`src/rtl/never8_exec_ctrl_if.sv`:
```
// rtl/never8_exec_ctrl_if.sv - Never8 controller bus: run, program memory, ALU and status signals.
interface never8_exec_ctrl_if #(
   parameter int ADDR_W = 8
);
   logic              run_i;
   logic [ADDR_W-1:0] imem_addr_o;
   logic [9:0]        imem_data_i;
   logic [2:0]        alu_opcode_o;
   logic [4:0]        alu_a_o;
   logic [7:0]        alu_b_o;
   logic [7:0]        alu_result_i;
   logic              alu_zflag_i;
   logic              alu_c_i;
   logic [7:0]        acc_o;
   logic              z_flag_o;
   logic              c_flag_o;
   logic              halted_o;
   logic [1:0]        state_o;

   modport master (
      input  run_i, imem_data_i, alu_result_i, alu_zflag_i, alu_c_i,
      output imem_addr_o, alu_opcode_o, alu_a_o, alu_b_o, acc_o,
             z_flag_o, c_flag_o, halted_o, state_o
   );

   modport slave (
      output run_i, imem_data_i, alu_result_i, alu_zflag_i, alu_c_i,
      input  imem_addr_o, alu_opcode_o, alu_a_o, alu_b_o, acc_o,
             z_flag_o, c_flag_o, halted_o, state_o
   );
endinterface

```
`src/rtl/never8_exec_ctrl.sv`:
```
// rtl/never8_exec_ctrl.sv - Never8 fetch/decode/execute controller around the alu8bit datapath.
module never8_exec_ctrl #(
   parameter int              ADDR_W   = 8,
   parameter logic [ADDR_W-1:0] RESET_PC = '0
) (
   input  logic                  clk,
   input  logic                  rst,
   never8_exec_ctrl_if.master    bus
);

   typedef enum logic [1:0] {
      S_FETCH   = 2'd0,
      S_DECODE  = 2'd1,
      S_EXECUTE = 2'd2,
      S_HALTED  = 2'd3
   } state_e;

   state_e            state_q, state_d;
   logic [ADDR_W-1:0] pc_q, pc_d;
   logic [9:0]        ir_q, ir_d;
   logic [7:0]        acc_q, acc_d;
   logic              z_q, z_d;
   logic              c_q, c_d;
   logic [ADDR_W-1:0] pc_inc;
   logic [ADDR_W-1:0] target;

   assign pc_inc = pc_q + ADDR_W'(1);
   assign target = ir_q[ADDR_W-1:0];

   always_ff @(posedge clk or posedge rst) begin
      if (rst) begin
         state_q <= S_FETCH;
         pc_q    <= RESET_PC;
         ir_q    <= '0;
         acc_q   <= '0;
         z_q     <= 1'b0;
         c_q     <= 1'b0;
      end else begin
         state_q <= state_d;
         pc_q    <= pc_d;
         ir_q    <= ir_d;
         acc_q   <= acc_d;
         z_q     <= z_d;
         c_q     <= c_d;
      end
   end

   always_comb begin
      state_d = state_q;
      pc_d    = pc_q;
      ir_d    = ir_q;
      acc_d   = acc_q;
      z_d     = z_q;
      c_d     = c_q;
      case (state_q)
         S_FETCH: begin
            if (bus.run_i) state_d = S_DECODE;
         end
         S_DECODE: begin
            ir_d    = bus.imem_data_i;
            state_d = S_EXECUTE;
         end
         S_EXECUTE: begin
            state_d = S_FETCH;
            case (ir_q[9:8])
               2'b00: begin
                  acc_d = bus.alu_result_i;
                  z_d   = bus.alu_zflag_i;
                  c_d   = bus.alu_c_i;
                  pc_d  = pc_inc;
               end
               2'b01: pc_d = target;
               // JZ tests the flag left by the previous ALU-class instruction
               2'b10: pc_d = z_q ? target : pc_inc;
               default: state_d = S_HALTED;
            endcase
         end
         default: state_d = S_HALTED;
      endcase
   end

   assign bus.imem_addr_o  = pc_q;
   assign bus.alu_opcode_o = ir_q[7:5];
   assign bus.alu_a_o      = ir_q[4:0];
   assign bus.alu_b_o      = acc_q;
   assign bus.acc_o        = acc_q;
   assign bus.z_flag_o     = z_q;
   assign bus.c_flag_o     = c_q;
   assign bus.halted_o     = (state_q == S_HALTED);
   assign bus.state_o      = state_q;

endmodule
```
`src/flat_wrapper.sv`:
```
// flat-port wrapper written by rule: the top's interface ports become plain ports
module never8_exec_ctrl_flat 
#(
   parameter int              ADDR_W   = 8,
   parameter logic [ADDR_W-1:0] RESET_PC = '0
)
  (clk, rst, bus_run_i, bus_imem_data_i, bus_alu_result_i, bus_alu_zflag_i, bus_alu_c_i, bus_imem_addr_o, bus_alu_opcode_o, bus_alu_a_o, bus_alu_b_o, bus_acc_o, bus_z_flag_o, bus_c_flag_o, bus_halted_o, bus_state_o);
  never8_exec_ctrl_if #(.ADDR_W(ADDR_W)) bus_i ();
  input  logic clk;
  input  logic rst;
  input wire logic [$bits(bus_i.run_i)-1:0] bus_run_i;
  input wire logic [$bits(bus_i.imem_data_i)-1:0] bus_imem_data_i;
  input wire logic [$bits(bus_i.alu_result_i)-1:0] bus_alu_result_i;
  input wire logic [$bits(bus_i.alu_zflag_i)-1:0] bus_alu_zflag_i;
  input wire logic [$bits(bus_i.alu_c_i)-1:0] bus_alu_c_i;
  output wire logic [$bits(bus_i.imem_addr_o)-1:0] bus_imem_addr_o;
  output wire logic [$bits(bus_i.alu_opcode_o)-1:0] bus_alu_opcode_o;
  output wire logic [$bits(bus_i.alu_a_o)-1:0] bus_alu_a_o;
  output wire logic [$bits(bus_i.alu_b_o)-1:0] bus_alu_b_o;
  output wire logic [$bits(bus_i.acc_o)-1:0] bus_acc_o;
  output wire logic [$bits(bus_i.z_flag_o)-1:0] bus_z_flag_o;
  output wire logic [$bits(bus_i.c_flag_o)-1:0] bus_c_flag_o;
  output wire logic [$bits(bus_i.halted_o)-1:0] bus_halted_o;
  output wire logic [$bits(bus_i.state_o)-1:0] bus_state_o;
  assign bus_i.run_i = bus_run_i;
  assign bus_i.imem_data_i = bus_imem_data_i;
  assign bus_i.alu_result_i = bus_alu_result_i;
  assign bus_i.alu_zflag_i = bus_alu_zflag_i;
  assign bus_i.alu_c_i = bus_alu_c_i;
  assign bus_imem_addr_o = bus_i.imem_addr_o;
  assign bus_alu_opcode_o = bus_i.alu_opcode_o;
  assign bus_alu_a_o = bus_i.alu_a_o;
  assign bus_alu_b_o = bus_i.alu_b_o;
  assign bus_acc_o = bus_i.acc_o;
  assign bus_z_flag_o = bus_i.z_flag_o;
  assign bus_c_flag_o = bus_i.c_flag_o;
  assign bus_halted_o = bus_i.halted_o;
  assign bus_state_o = bus_i.state_o;
  never8_exec_ctrl #(.ADDR_W(ADDR_W), .RESET_PC(RESET_PC)) u_core (.clk(clk), .rst(rst), .bus(bus_i));
endmodule
```
`config.mk`:
```
export PLATFORM = ihp-sg13g2
export DESIGN_NAME = never8_exec_ctrl_flat
export DESIGN_NICKNAME = d
export VERILOG_FILES = /design/src/rtl/never8_exec_ctrl_if.sv /design/src/rtl/never8_exec_ctrl.sv /design/src/flat_wrapper.sv
export SDC_FILE = /design/constraint.sdc
export NUM_CORES = 1
export LEC_CHECK = 0
export ABC_CLOCK_PERIOD_IN_PS = 2400
export CAP_MARGIN = 15
export CORE_MARGIN = 17
export CORE_UTILIZATION = 65
export CTS_BUF_LIST = sg13g2_buf_16
export DETAILED_ROUTE_END_ITERATION = 6
export DONT_BUFFER_PORTS = 1
export GPL_ROUTABILITY_DRIVEN = 0
export PLACE_DENSITY = 0.85
export SETUP_SLACK_MARGIN = 0.4
export SLEW_MARGIN = 40
export SYNTH_ARGS = -nofsm -noshare
export SYNTH_HDL_FRONTEND = slang
export SYNTH_SLANG_ARGS = --single-unit
```
`constraint.sdc`:
```
create_clock -name clk -period 2.4 [get_ports clk]
set_input_delay 0.72 -clock clk [delete_from_list [all_inputs] [get_ports clk]]
set_output_delay 0.72 -clock clk [all_outputs]
set_load 0.01 [all_outputs]
```
* Word level (Yosys, flattened, before mapping) *
Index checks and enable logic that the tools add are counted.

cells by class
  $add $sub $neg = 1
  equality and inequality tests = 6
  multiplexer cells = 5
  reductions and logical operators = 6

operators with widths
  cell                 count
  $pmux 8 s3           1
  $add 8x1->8 const B  1
  $mux 8               1
  $eq 2x2->1 const B   3
  $pmux 2 s3           1
  $eq 2x1->1 const B   2
  $logic_not 2->1      2
  $mux 2               2
  $reduce_and 2->1     2
  $reduce_bool 3->1    1
  $reduce_or 3->1      1
  $ne 2x2->1 const B   1

storage, ports and cells
  register bits after elaboration = 30
  bits of input ports = 23
  output and inout port bits = 37
  word-level logic and storage cells = 24

* Logic depth before layout (Yosys ltp) *
Gate-level depths: netlist (run 1).

  word-level depth = 4
  depth in mapped cells = 7
  depth with buffers taken out = 4

* Least setup slack after synthesis (run 1) *
No wires, ideal clock.

  path type = register to output
  start point = register u_core.state_q[1], in the netlist u_core.bus.state_o[1]
  end point = output bus_halted_o
  data arrival time = 0.345 ns
  data required time = 1.680 ns
  path slack = 1.335 ns
  cell stages (with the launch flop) = 2
  path buffers = 0
  cells stage by stage = dfrbpq_1 -> and2_1

on the way
  longest elaborated chain between the ends = 1

ends and longest elaborated chain
  item                    RTL line                text
  start, declared         never8_exec_ctrl.sv:18  state_e state_q, state_d;
  start signal, assigned  never8_exec_ctrl.sv:39  state_q <= state_d;
  $eq 2x2->1              never8_exec_ctrl.sv:89  assign bus.halted_o = (state_q == S_HALTED);
  end, declared           flat_wrapper.sv:23      output wire logic [$bits(bus_i.halted_o)-1:0] bus_halted_o;

No other way between the ends.

* Worst setup path in the final report (run 1) *
  start point = register u_core.state_q[1], in the netlist u_core.bus.state_o[1]
  end point = register u_core.pc_q[4], in the netlist u_core.bus.imem_addr_o[4]

on the way
  longest elaborated chain between the ends = 2

ends and longest elaborated chain
  item                               RTL line                text
  $eq 2x2->1                         never8_exec_ctrl.sv:55  case (state_q)
  $reduce_and 2->1 (no source line)  n/a
  end signal, assigned               never8_exec_ctrl.sv:40  pc_q <= pc_d;
  end, declared                      never8_exec_ctrl.sv:19  logic [ADDR_W-1:0] pc_q, pc_d;

No other way between the ends.
A chain may end at the register's enable or synchronous reset.

==> results of run 1 <==
-- registers in the layout (all words and copies together) (netlist names) --
name / cells
u_core.bus.state_o: 2
u_core.bus.imem_addr_o: 8
u_core.bus.c_flag_o: 1
u_core.bus.z_flag_o: 1
u_core.bus.acc_o: 8
u_core.ir_q: 10
-- power by group through the flow --
stage,sequential [mW],combinational [mW],clock [mW]
floorplan,1.16,0.533,0
global placement,1.26,0.460,0
detailed placement,1.27,0.475,0
CTS,1.28,0.497,0.734
global route,1.30,0.553,0.756
finish,1.26,0.507,0.727
-- metrics by stage --
step	worst slack [ns]	instance area, sq um	cells	hold slack [ns]
6_report	1.08	2940	136	0.344
5_1_grt	0.998	2940	136	0.364
4_1_cts	1.11	2940	136	0.339
3_5_place_dp	1.01	2520	125	0.325
3_3_place_gp	1.04	2520	125	0.317
2_1_floorplan	0.954	2660	138	0.306
-- cell type report --
cell class | count | share of cell area [%]
inverters | 9 | 1.67
flip-flops and latches | 30 | 50.1
clock inverters | 2 | 0.371
clock buffers | 9 | 13.9
multi-input cells | 77 | 31.8
repair buffers | 9 | 2.22
-- critical path: cells and delay by family (launching register included) --
family,cells,cell delay (ns)
DFF,1,0.26
AOI/OAI and AO/OA,3,0.50
buffers and inverters,1,0.23
and+or+nand+nor,1,0.19
-- metal layers --
| layer | part of all wire (%) | wire (um) | vias to the layer above | GRT usage, % |
|---|---|---|---|---|
| Metal1 | - | - | 491 | - |
| Metal2 | 51 | 2530 | 495 | 20.1 |
| Metal3 | 44 | 2190 | 46 | 11.0 |
| Metal4 | 4.4 | 218 | 0 | 0.104 |
| Metal5 | 0 | 0 | - | 0 |
-- logic make-up after synthesis --
logic type / count (synthesis) / share of synthesized area (%)
DFF: 30 / 55.3
buffers and inverters: 31 / 9.63
muxes: 19 / 13.0
and+or+nand+nor: 32 / 12.2
AOI/OAI and AO/OA: 26 / 9.96
-- final timing paths --
path | from | to | slack (ns) | cells after the start
setup / recovery | u_core.bus.state_o[1] | u_core.bus.imem_addr_o[4] | 1.08 | 5
max in group asynchronous | rst | u_core.bus.imem_addr_o[3] | 1.15 | 3
hold reg to reg | u_core.ir_q[8] | u_core.bus.state_o[1] | 0.34 | 2
setup reg to reg | u_core.bus.state_o[1] | u_core.bus.imem_addr_o[4] | 1.08 | 5
hold / removal | u_core.ir_q[8] | u_core.bus.state_o[1] | 0.34 | 2
min in group asynchronous | rst | u_core.bus.acc_o[4] | 0.76 | 1
-- layout by cell type (no fill, tap or decap), types with 3 or more instances in the layout --
cell       n
and2_1     5
mux2_1    19
nand2_1    3
a22oi_1    6
nand3_1    6
dfrbpq_1  30
o21ai_1   13
inv_1     11
a21oi_1    3
buf_16     9
buf_1      9
==> insert_results.sql, run 1 <==
INSERT INTO impl_metrics (metric_group, metric, value, unit) VALUES
('run_status', 'outcome', 'finished clean', ''),
('pwr', 'power.share.sequential', '50.5', '%'),
('layout', 'regArea', '0.00147', 'sq mm'),
('drt', 'postRouteWirelength', '4.94', 'mm'),
('pwr', 'power_frac_clock', '29.1', '%'),
('setup_path', 'worst_setup_path_end_kind', 'flop', ''),
('logic_synthesis', 'postSynthNetCount', '161', ''),
('pwr', 'power.share.switching', '27.0', '%'),
('grt', 'gr-usage-all-layers', '7.50', '%'),
('setup_path', 'worst_path_max_delay_cell', 'a21oi_1', ''),
('die', 'start_util', '69.4', '%'),
('placement', 'hpwlAfterDp', '3.52', 'mm'),
('grt', 'grt_max_degree', '9', ''),
('logic_synthesis', 'syn_avg_cell_area', '19.3', 'sq um'),
('clocking', 'clock-root-buffer', 'buf_16', ''),
('setup_path', 'cpPeakStageDelay', '0.29', 'ns'),
('logic_synthesis', 'synth.distinct_cells', '28', ''),
('pwr', 'power.switching', '0.674', 'mW'),
('logic_synthesis', 'mappedNetlistArea', '0.00266', 'sq mm'),
('logic_synthesis', 'synth.top_cell.area_share', '55.3', '%'),
('timing', 'finalSetupTns', '0', 'ns'),
('clocking', 'clkSlewWorstSetupHoldPaths', '0.02', 'ns'),
('timing', 'worst_slew_margin_rel', '88.4', '%'),
('grt', 'grt_antenna_before_repair', '0', ''),
('logic_synthesis', 'ys_seq_elements', '30', ''),
('timing', 'report.final.setup_viol', '0', ''),
('layout', 'final_util', '76.6', '%'),
('job', 'drv_cap', '0', ''),
('logic_synthesis', 'synthMostInstantiatedCell', 'dfrbpq_1', ''),
('logic_synthesis', 'yosys-top-cells-area', 'dfrbpq_1 (55%), mux2_1 (13%), o21ai_1 (4.4%)', ''),
('logic_synthesis', 'syn_inst', '138', ''),
('die', 'die_w', '98.0', 'um'),
('pwr', 'internal_power', '1.82', 'mW'),
('grt', 'first_pass_grt_wire_length', '7.41', 'mm'),
('timing', 'fmaxAchievable', '0.757', 'GHz'),
('layout', 'nets', '159', ''),
('timing', 'worst_pin_slew', '0.291', 'ns'),
('clocking', 'cts_max_path_bufs', '2', ''),
('setup_path', 'critPathKind', 'reg2reg', ''),
('logic_synthesis', 'yosysWarningCount', '1', ''),
('logic_synthesis', 'synth.top_cells.by_count', 'dfrbpq_1 (30), mux2_1 (19), buf_1 (16), o21ai_1 (13), inv_1 (9)', ''),
('setup_path', 'required', '2.41', 'ns'),
('layout', 'area_overhead_vs_synth', '10.4', '%'),
('pwr', 'p_leak', '85.4', 'nW'),
('pwr', 'ir_drop', '0.00551', 'V'),
('clocking', 'insertion_delay', '0.15', 'ns'),
('layout', 'multi_input_comb_area', '933', 'sq um'),
('timing', 'maxSlewViolCount', '0', ''),
('timing', 'unrepaired_setup_endpoints_after_global_routing', 'false', ''),
('drt', 'drtAntennaViolNets', '0', ''),
('drt', 'drt-vias-per-instance', '7.59', ''),
('timing', 'hold_viol', '0', ''),
('pwr', 'relative_contribution_of_combinational_cells_to_total_power', '20.3', '%'),
('clocking', 'ctsHoldBuffers', '0', ''),
('die', 'core_area', '0.00383', 'sq mm'),
('layout', 'num-fill-cells', '130', ''),
('logic_synthesis', 'synth-main-ff-cell', 'dfrbpq_1', ''),
('die', 'chipHeight', '98.0', 'um'),
('grt', 'grt_pass1_vias', '995', ''),
('logic_synthesis', 'synth.largest_area_cell', 'dfrbpq_1', ''),
('drt', 'detailedRoute.firstPassIterationCount', '4', ''),
('setup_path', 'arrival', '1.34', 'ns'),
('setup_path', 'path_cells', 'nand2b_1, a21oi_1, buf_1, o21ai_1, a22oi_1', ''),
('setup_path', 'startpoint_class', 'flop', ''),
('timing', 'final_period_minus_worst_setup_slack', '1.32', 'ns'),
('die', 'floorplan.tapcells', '0', ''),
('die', 'die_area', '0.00959', 'sq mm'),
('die', 'core.rowCount', '16', ''),
('layout', 'post_route_cells_drive_above_1_share', '8.82', '%'),
('clocking', 'cts-resized-gates', '0', ''),
('clocking', 'clock_sinks', '30', '');
Note: power is estimated with default switching activity, not from simulation.
==> run 2: changes to the inputs <==
--- a/config.mk
+++ b/config.mk
@@ -5,15 +5,15 @@
 export SDC_FILE = /design/constraint.sdc
 export NUM_CORES = 1
 export LEC_CHECK = 0
-export ABC_CLOCK_PERIOD_IN_PS = 2400
+export ABC_CLOCK_PERIOD_IN_PS = 1300
 export CAP_MARGIN = 15
 export CORE_MARGIN = 17
-export CORE_UTILIZATION = 65
+export CORE_UTILIZATION = 61
 export CTS_BUF_LIST = sg13g2_buf_16
 export DETAILED_ROUTE_END_ITERATION = 6
 export DONT_BUFFER_PORTS = 1
 export GPL_ROUTABILITY_DRIVEN = 0
-export PLACE_DENSITY = 0.85
+export PLACE_DENSITY = 0.81
 export SETUP_SLACK_MARGIN = 0.4
 export SLEW_MARGIN = 40
 export SYNTH_ARGS = -nofsm -noshare
==> constraint.sdc (replaced) <==
create_clock -name clk -period 1.3 [get_ports clk]
set_input_delay 0.39 -clock clk [delete_from_list [all_inputs] [get_ports clk]]
set_output_delay 0.39 -clock clk [all_outputs]
set_load 0.01 [all_outputs]
==> insert_results.sql, run 2 (same netlist as run 1, synthesis figures left out) <==
INSERT INTO impl_metrics (metric_group, metric, value, unit) VALUES
('layout', 'area_overhead_vs_synth', '20.1', '%'),
('layout', 'layout.cells.most_common', 'dfrbpq_1', ''),
('timing', 'worst_slew_margin_rel', '90.7', '%'),
('drt', 'num_vias', '1084', ''),
('pwr', 'internal_power', '3.59', 'mW'),
('pwr', 'power.switching', '1.30', 'mW'),
('timing', 'worst_pin_slew', '0.232', 'ns'),
('grt', 'grt_antenna_before_repair', '0', ''),
('timing', 'fmaxAchievable', '1.03', 'GHz'),
('setup_path', 'arrival', '0.98', 'ns'),
('drt', 'post_detailed_route_drc_marker_count', '0', ''),
('layout', 'multi_input_comb_area', '965', 'sq um'),
('die', 'floorplan.tapcells', '0', ''),
('clocking', 'insertion_delay', '0.16', 'ns'),
('job', 'drv_cap', '0', ''),
('layout', 'largest_register_ff_count', '10', ''),
('clocking', 'cts_tree', 'built', ''),
('layout', 'regMostFlops', 'u_core.ir_q', ''),
('grt', 'gr-usage-all-layers', '7.36', '%'),
('drt', 'drt-vias-per-instance', '7.08', ''),
('layout', 'num_antenna_cells', '0', ''),
('die', 'io_pins', '60', ''),
('layout', 'num-fill-cells', '139', ''),
('grt', 'first_pass_grt_wire_length', '7.53', 'mm'),
('pwr', 'power.share.sequential', '48.1', '%'),
('setup_path', 'path_cells', 'nand3_1, nor4_2, a22oi_1, o21ai_1', ''),
('timing', 'unrepaired_setup_endpoints_after_global_routing', 'true', ''),
('drt', 'postRouteWirelength', '5.18', 'mm'),
('die', 'die_w', '100', 'um'),
('clocking', 'clock_sinks', '30', ''),
('grt', 'grt_max_degree', '9', ''),
('layout', 'final_cells', '153', ''),
('layout', 'nets', '176', ''),
('pwr', 'relative_contribution_of_combinational_cells_to_total_power', '24.6', '%'),
('timing', 'final_period_minus_worst_setup_slack', '0.975', 'ns'),
('timing', 'hold_viol', '0', ''),
('timing', 'skew_final', '0.00415', 'ns'),
('clocking', 'clock-root-buffer', 'buf_16', ''),
('grt', 'overflow', '0', ''),
('clocking', 'h-tree-depth', '3', ''),
('setup_path', 'critPathKind', 'reg2reg', ''),
('pwr', 'power-per-cell-area', '1530', 'mW/mm^2'),
('grt', 'grt_pass1_vias', '1090', ''),
('clocking', 'tritoncts_buffers', '9', ''),
('drt', 'detailedRoute.firstPassIterationCount', '4', ''),
('layout', 'post_route_cells_drive_above_1_share', '26.8', '%'),
('setup_path', 'startpoint_class', 'flop', ''),
('setup_path', 'cpPeakStageDelay', '0.23', 'ns'),
('pwr', 'ir_drop', '0.00801', 'V'),
('layout', 'regArea', '0.00149', 'sq mm'),
('pwr', 'power.share.switching', '26.6', '%'),
('setup_path', 'worst_setup_path_end_kind', 'flop', ''),
('timing', 'drv_fanout', '0', ''),
('worst_hold_path', 'hold_path_class', 'in2reg', ''),
('drt', 'wire_per_inst', '33.8', 'um'),
('clocking', 'clkSlewWorstSetupHoldPaths', '0.02', 'ns'),
('drt', 'drtAntennaViolNets', '0', ''),
('placement', 'hpwlAfterDp', '3.63', 'mm'),
('setup_path', 'worst_path_max_delay_cell', 'dfrbpq_2', ''),
('pwr', 'p_leak', '78.8', 'nW'),
('run_status', 'outcome', 'finished clean', ''),
('pwr', 'total_power', '4.89', 'mW'),
('die', 'core_area', '0.00395', 'sq mm'),
('die', 'core.rowCount', '16', ''),
('timing', 'report.final.setup_viol', '0', ''),
('placement', 'placement.io_buffers', '0', ''),
('die', 'start_util', '67.3', '%'),
('die', 'die_area', '0.0100', 'sq mm'),
('clocking', 'ctsHoldBuffers', '0', ''),
('placement', 'placedCellCount', '128', ''),
('timing', 'maxSlewViolCount', '0', ''),
('setup_path', 'required', '1.31', 'ns'),
('pwr', 'power_frac_clock', '27.3', '%'),
('die', 'chipHeight', '100', 'um'),
('clocking', 'cts_max_path_bufs', '2', ''),
('timing', 'finalSetupTns', '0', 'ns'),
('setup_path', 'critical_path_peak_fanout', '8', ''),
('timing', 'timing.final.crit_share', '75.0', '%'),
('drt', 'drt-initial-drc-count', '105', ''),
('layout', 'layout_common_cells', 'dfrbpq_1 (21), mux2_1 (19), buf_1 (15), o21ai_1 (13), inv_1 (10)', '');
run 2: final timing paths:
| path | to | cells after the start | startpoint | slack [ns] |
|---|---|---|---|---|
| setup / recovery | u_core.bus.imem_addr_o[7] | 4 | u_core.bus.imem_addr_o[0] | 0.33 |
| hold / removal | u_core.ir_q[8] | 2 | bus_imem_data_i[8] | 0.34 |
| setup reg to reg | u_core.bus.imem_addr_o[7] | 4 | u_core.bus.imem_addr_o[0] | 0.33 |
| hold reg to reg | u_core.bus.c_flag_o | 1 | u_core.bus.c_flag_o | 0.35 |
| max in group asynchronous | u_core.ir_q[8] | 2 | rst | 0.58 |
| min in group asynchronous | u_core.bus.acc_o[6] | 1 | rst | 0.42 |
run 2: cell type report:
class | count | share of cell area (%)
Inverter | 9 | 1.59
Sequential cell | 30 | 46.5
Clock buffer | 9 | 12.8
Timing Repair Buffer | 26 | 8.52
Multi-Input combinational cell | 77 | 30.2
Clock inverter | 2 | 0.341
run 2: routing by layer:
metal / global-route usage, % / vias to the layer above / wire [um]
Metal1: - / 524 / -
Metal2: 18.4 / 511 / 2690
Metal3: 11.6 / 49 / 2230
Metal4: 0.348 / 0 / 253
Metal5: 0 / - / 0
run 2: power by group through the flow:
stage               combinational [mW]  clock, mW  sequential, mW
floorplan                        0.984          0            2.15
finish                            1.20       1.33            2.35
global route                      1.30       1.38            2.42
CTS                               1.08       1.34            2.35
detailed placement               0.943          0            2.34
global placement                 0.915          0            2.33
run 2: timing repair:
| action | 4_1_cts | 5_1_grt |
|---|---|---|
| setup endpoints to repair | 25 | 27 |
| resized for setup | 17 | 12 |
| pin swaps | 7 | 9 |
| setup buffers | 10 | 4 |
| hold endpoints to repair | 0 | 0 |
run 2: critical path: cells and delay by family (launching register included):
family	cells	cell delay, ns
compound gates	2	0.27
flops	1	0.23
simple gates	2	0.31
run 2: stage by stage:
step | area [sq um] | hold slack [ns] | setup WS (ns) | utilization (%)
global route | 3190 | 0.335 | 0.269 | 80.9
finish | 3190 | 0.339 | 0.325 | 80.9
global placement | 2560 | 0.344 | 0.254 | 64.8
CTS | 3120 | 0.328 | 0.365 | 79.0
detailed placement | 2560 | 0.347 | 0.202 | 64.8
floorplan | 2660 | 0.306 | 0.410 | -
==> run 3: changes to the inputs <==
--- a/config.mk
+++ b/config.mk
@@ -5,7 +5,7 @@
 export SDC_FILE = /design/constraint.sdc
 export NUM_CORES = 1
 export LEC_CHECK = 0
-export ABC_CLOCK_PERIOD_IN_PS = 1300
+export ABC_CLOCK_PERIOD_IN_PS = 900
 export CAP_MARGIN = 15
 export CORE_MARGIN = 17
 export CORE_UTILIZATION = 61
==> constraint.sdc (replaced) <==
create_clock -name clk -period 0.9 [get_ports clk]
set_input_delay 0.27 -clock clk [delete_from_list [all_inputs] [get_ports clk]]
set_output_delay 0.27 -clock clk [all_outputs]
set_load 0.01 [all_outputs]
==> insert_results.sql, run 3 (same netlist as run 1, synthesis figures left out) <==
INSERT INTO impl_metrics (metric_group, metric, value, unit) VALUES
('drt', 'drt-vias-per-instance', '7.86', ''),
('clocking', 'ctsHoldBuffers', '0', ''),
('layout', 'largest_register_ff_count', '10', ''),
('drt', 'wire_per_inst', '44.3', 'um'),
('layout', 'final_util', '94.2', '%'),
('layout', 'num_antenna_cells', '0', ''),
('grt', 'grt_max_degree', '9', ''),
('clocking', 'cts_tree', 'built', ''),
('clocking', 'clkSlewWorstSetupHoldPaths', '0.02', 'ns'),
('grt', 'grt_antenna_before_repair', '0', ''),
('die', 'die_w', '100', 'um'),
('grt', 'first_pass_grt_wire_length', '9.85', 'mm'),
('setup_path', 'worst_path_max_delay_cell', 'dfrbpq_2', ''),
('die', 'chipHeight', '100', 'um'),
('run_status', 'violations_in_the_final_reports', 'negative setup slack', ''),
('clocking', 'h-tree-depth', '3', ''),
('die', 'floorplan.tapcells', '0', ''),
('grt', 'gr-usage-all-layers', '9.66', '%'),
('run_status', 'outcome', 'finished, violations left', ''),
('placement', 'hpwlAfterDp', '3.92', 'mm'),
('setup_path', 'path_cells', 'nand3b_1, buf_2, nand2_2, o21ai_1, a22oi_1', ''),
('setup_path', 'required', '0.91', 'ns'),
('timing', 'hold_viol', '0', ''),
('setup_path', 'worst_setup_path_end_kind', 'flop', ''),
('timing', 'report.final.setup_viol', '14', ''),
('timing', 'drv_fanout', '0', ''),
('grt', 'grt_pass1_vias', '1245', ''),
('worst_hold_path', 'hold_path_class', 'in2reg', ''),
('timing', 'worst_pin_slew', '0.187', 'ns'),
('clocking', 'insertion_delay', '0.16', 'ns'),
('die', 'start_util', '67.3', '%'),
('drt', 'num_vias', '1423', ''),
('die', 'die_area', '0.0100', 'sq mm'),
('layout', 'post_route_cells_drive_above_1_share', '46.4', '%'),
('timing', 'timing.final.crit_share', '112', '%'),
('layout', 'regMostFlops', 'u_core.ir_q', ''),
('timing', 'finalWorstSetupSlack', '-0.106', 'ns'),
('layout', 'layout_common_cells', 'dfrbpq_2 (30), buf_8 (20), buf_1 (20), mux2_1 (19)', ''),
('job', 'drv_cap', '0', ''),
('drt', 'metal3_wirelength', '3.08', 'mm'),
('layout', 'area_overhead_vs_synth', '39.9', '%'),
('timing', 'unrepaired_setup_endpoints_after_global_routing', 'true', ''),
('clocking', 'tritoncts_buffers', '9', ''),
('drt', 'metal4RoutedLength', '1.08', 'mm'),
('drt', 'postRouteWirelength', '8.02', 'mm'),
('clocking', 'clock_sinks', '30', ''),
('setup_path', 'critPathKind', 'reg2reg', ''),
('die', 'core_area', '0.00395', 'sq mm'),
('timing', 'fmaxAchievable', '0.994', 'GHz'),
('die', 'io_pins', '60', ''),
('clocking', 'cts_max_path_bufs', '2', ''),
('setup_path', 'cpPeakStageDelay', '0.21', 'ns'),
('drt', 'post_detailed_route_drc_marker_count', '0', ''),
('timing', 'skew_final', '0.00199', 'ns'),
('layout', 'final_cell_area', '0.00372', 'sq mm'),
('pwr', 'ir_drop', '0.0246', 'V'),
('pwr', 'power-per-cell-area', '2250', 'mW/mm^2'),
('drt', 'drtAntennaViolNets', '0', ''),
('placement', 'post_dp_cell_area', '0.00275', 'sq mm'),
('timing', 'worst_slew_margin_rel', '92.5', '%'),
('drt', 'drt-initial-drc-count', '196', ''),
('layout', 'nets', '200', ''),
('timing', 'maxSlewViolCount', '0', ''),
('clocking', 'clock-root-buffer', 'buf_16', ''),
('layout', 'layout.cells.most_common', 'dfrbpq_2', ''),
('setup_path', 'startpoint_class', 'flop', ''),
('setup_path', 'critical_path_peak_fanout', '7', ''),
('die', 'core.rowCount', '16', ''),
('placement', 'placement.io_buffers', '0', ''),
('drt', 'wirelength_metal2', '3.83', 'mm'),
('drt', 'detailedRoute.firstPassIterationCount', '4', ''),
('setup_path', 'arrival', '1.01', 'ns'),
('grt', 'overflow', '0', ''),
('timing', 'final_period_minus_worst_setup_slack', '1.01', 'ns'),
('pwr', 'p_leak', '67.1', 'nW');
-- run 3: cell count changes in the layout (fill, tap and decap cells not counted), moves of 3 or more --
cell | previous run | this run
buf_8 | 4 | 20
buf_1 | 15 | 20
inv_1 | 10 | 13
buf_2 | 6 | 9
dfrbpq_1 | 21 | 0
dfrbpq_2 | 9 | 30
-- run 3: area by class of cell --
class	instances	area [sq um]
clock buffers	9	408
clock inverters	6	32.7
fillers	64	229
inverters	9	63.5
multi-input cells	77	978
flip-flops and latches	30	1520
repair buffers	50	713
-- run 3: final timing paths --
kind                                           start                        end  slack (ns)  depth (start not counted)
max                              u_core.bus.z_flag_o  u_core.bus.imem_addr_o[1]       -0.11                          5
min                               bus_imem_data_i[8]             u_core.ir_q[8]        0.23                          2
max reg2reg                      u_core.bus.z_flag_o  u_core.bus.imem_addr_o[1]       -0.11                          5
min reg2reg                u_core.bus.imem_addr_o[7]  u_core.bus.imem_addr_o[7]        0.33                          2
max in group asynchronous                        rst             u_core.ir_q[1]        0.41                          3
min in group asynchronous                        rst        u_core.bus.acc_o[3]        0.24                          1
-- run 3: worst max-delay path: cells and delay by family, from the launching register on --
family / cells / cell delay (ns)
AO/OA/AOI/OAI: 2 / 0.23
buffers and inverters: 1 / 0.16
flip-flops: 1 / 0.21
AND/OR/NAND/NOR: 2 / 0.26
-- run 3: through the flow --
| step | hold slack (ns) | setup WS (ns) | TNS, ns | std cells | total power [mW] |
|---|---|---|---|---|---|
| CTS | 0.209 | 0.0228 | 0 | 170 | 7.64 |
| floorplan | 0.301 | 0.0101 | 0 | 138 | 4.73 |
| detailed placement | 0.310 | 0.0101 | 0 | 145 | 4.98 |
| global route | 0.218 | -0.199 | -1.28 | 181 | 8.66 |
| global placement | 0.298 | 0.0467 | 0 | 145 | 4.88 |
| finish | 0.231 | -0.106 | -0.557 | 181 | 8.36 |
-- run 3: what timing repair did --
item / CTS / global route
resized for setup: 48 / 20
setup endpoints to repair: 91 / 67
pin swaps: 18 / 9
cloned: 0 / 0
setup buffers: 10 / 11
-- run 3: metal layers --
| layer | global-route usage (%) | part of all wire (%) | vias up |
|---|---|---|---|
| Metal3 | 13.2 | 38 | 131 |
| Metal4 | 1.14 | 13 | 4 |
| Metal2 | 26.0 | 48 | 708 |
| Metal5 | 0 | 0.37 | - |
| Metal1 | - | - | 580 |
-- run 3: report_power, final --
group	total (mW)	internal [mW]	switching (mW)
Combinational	2.83	1.59	1.24
Clock	2.02	1.47	0.550
Sequential	3.51	2.87	0.637
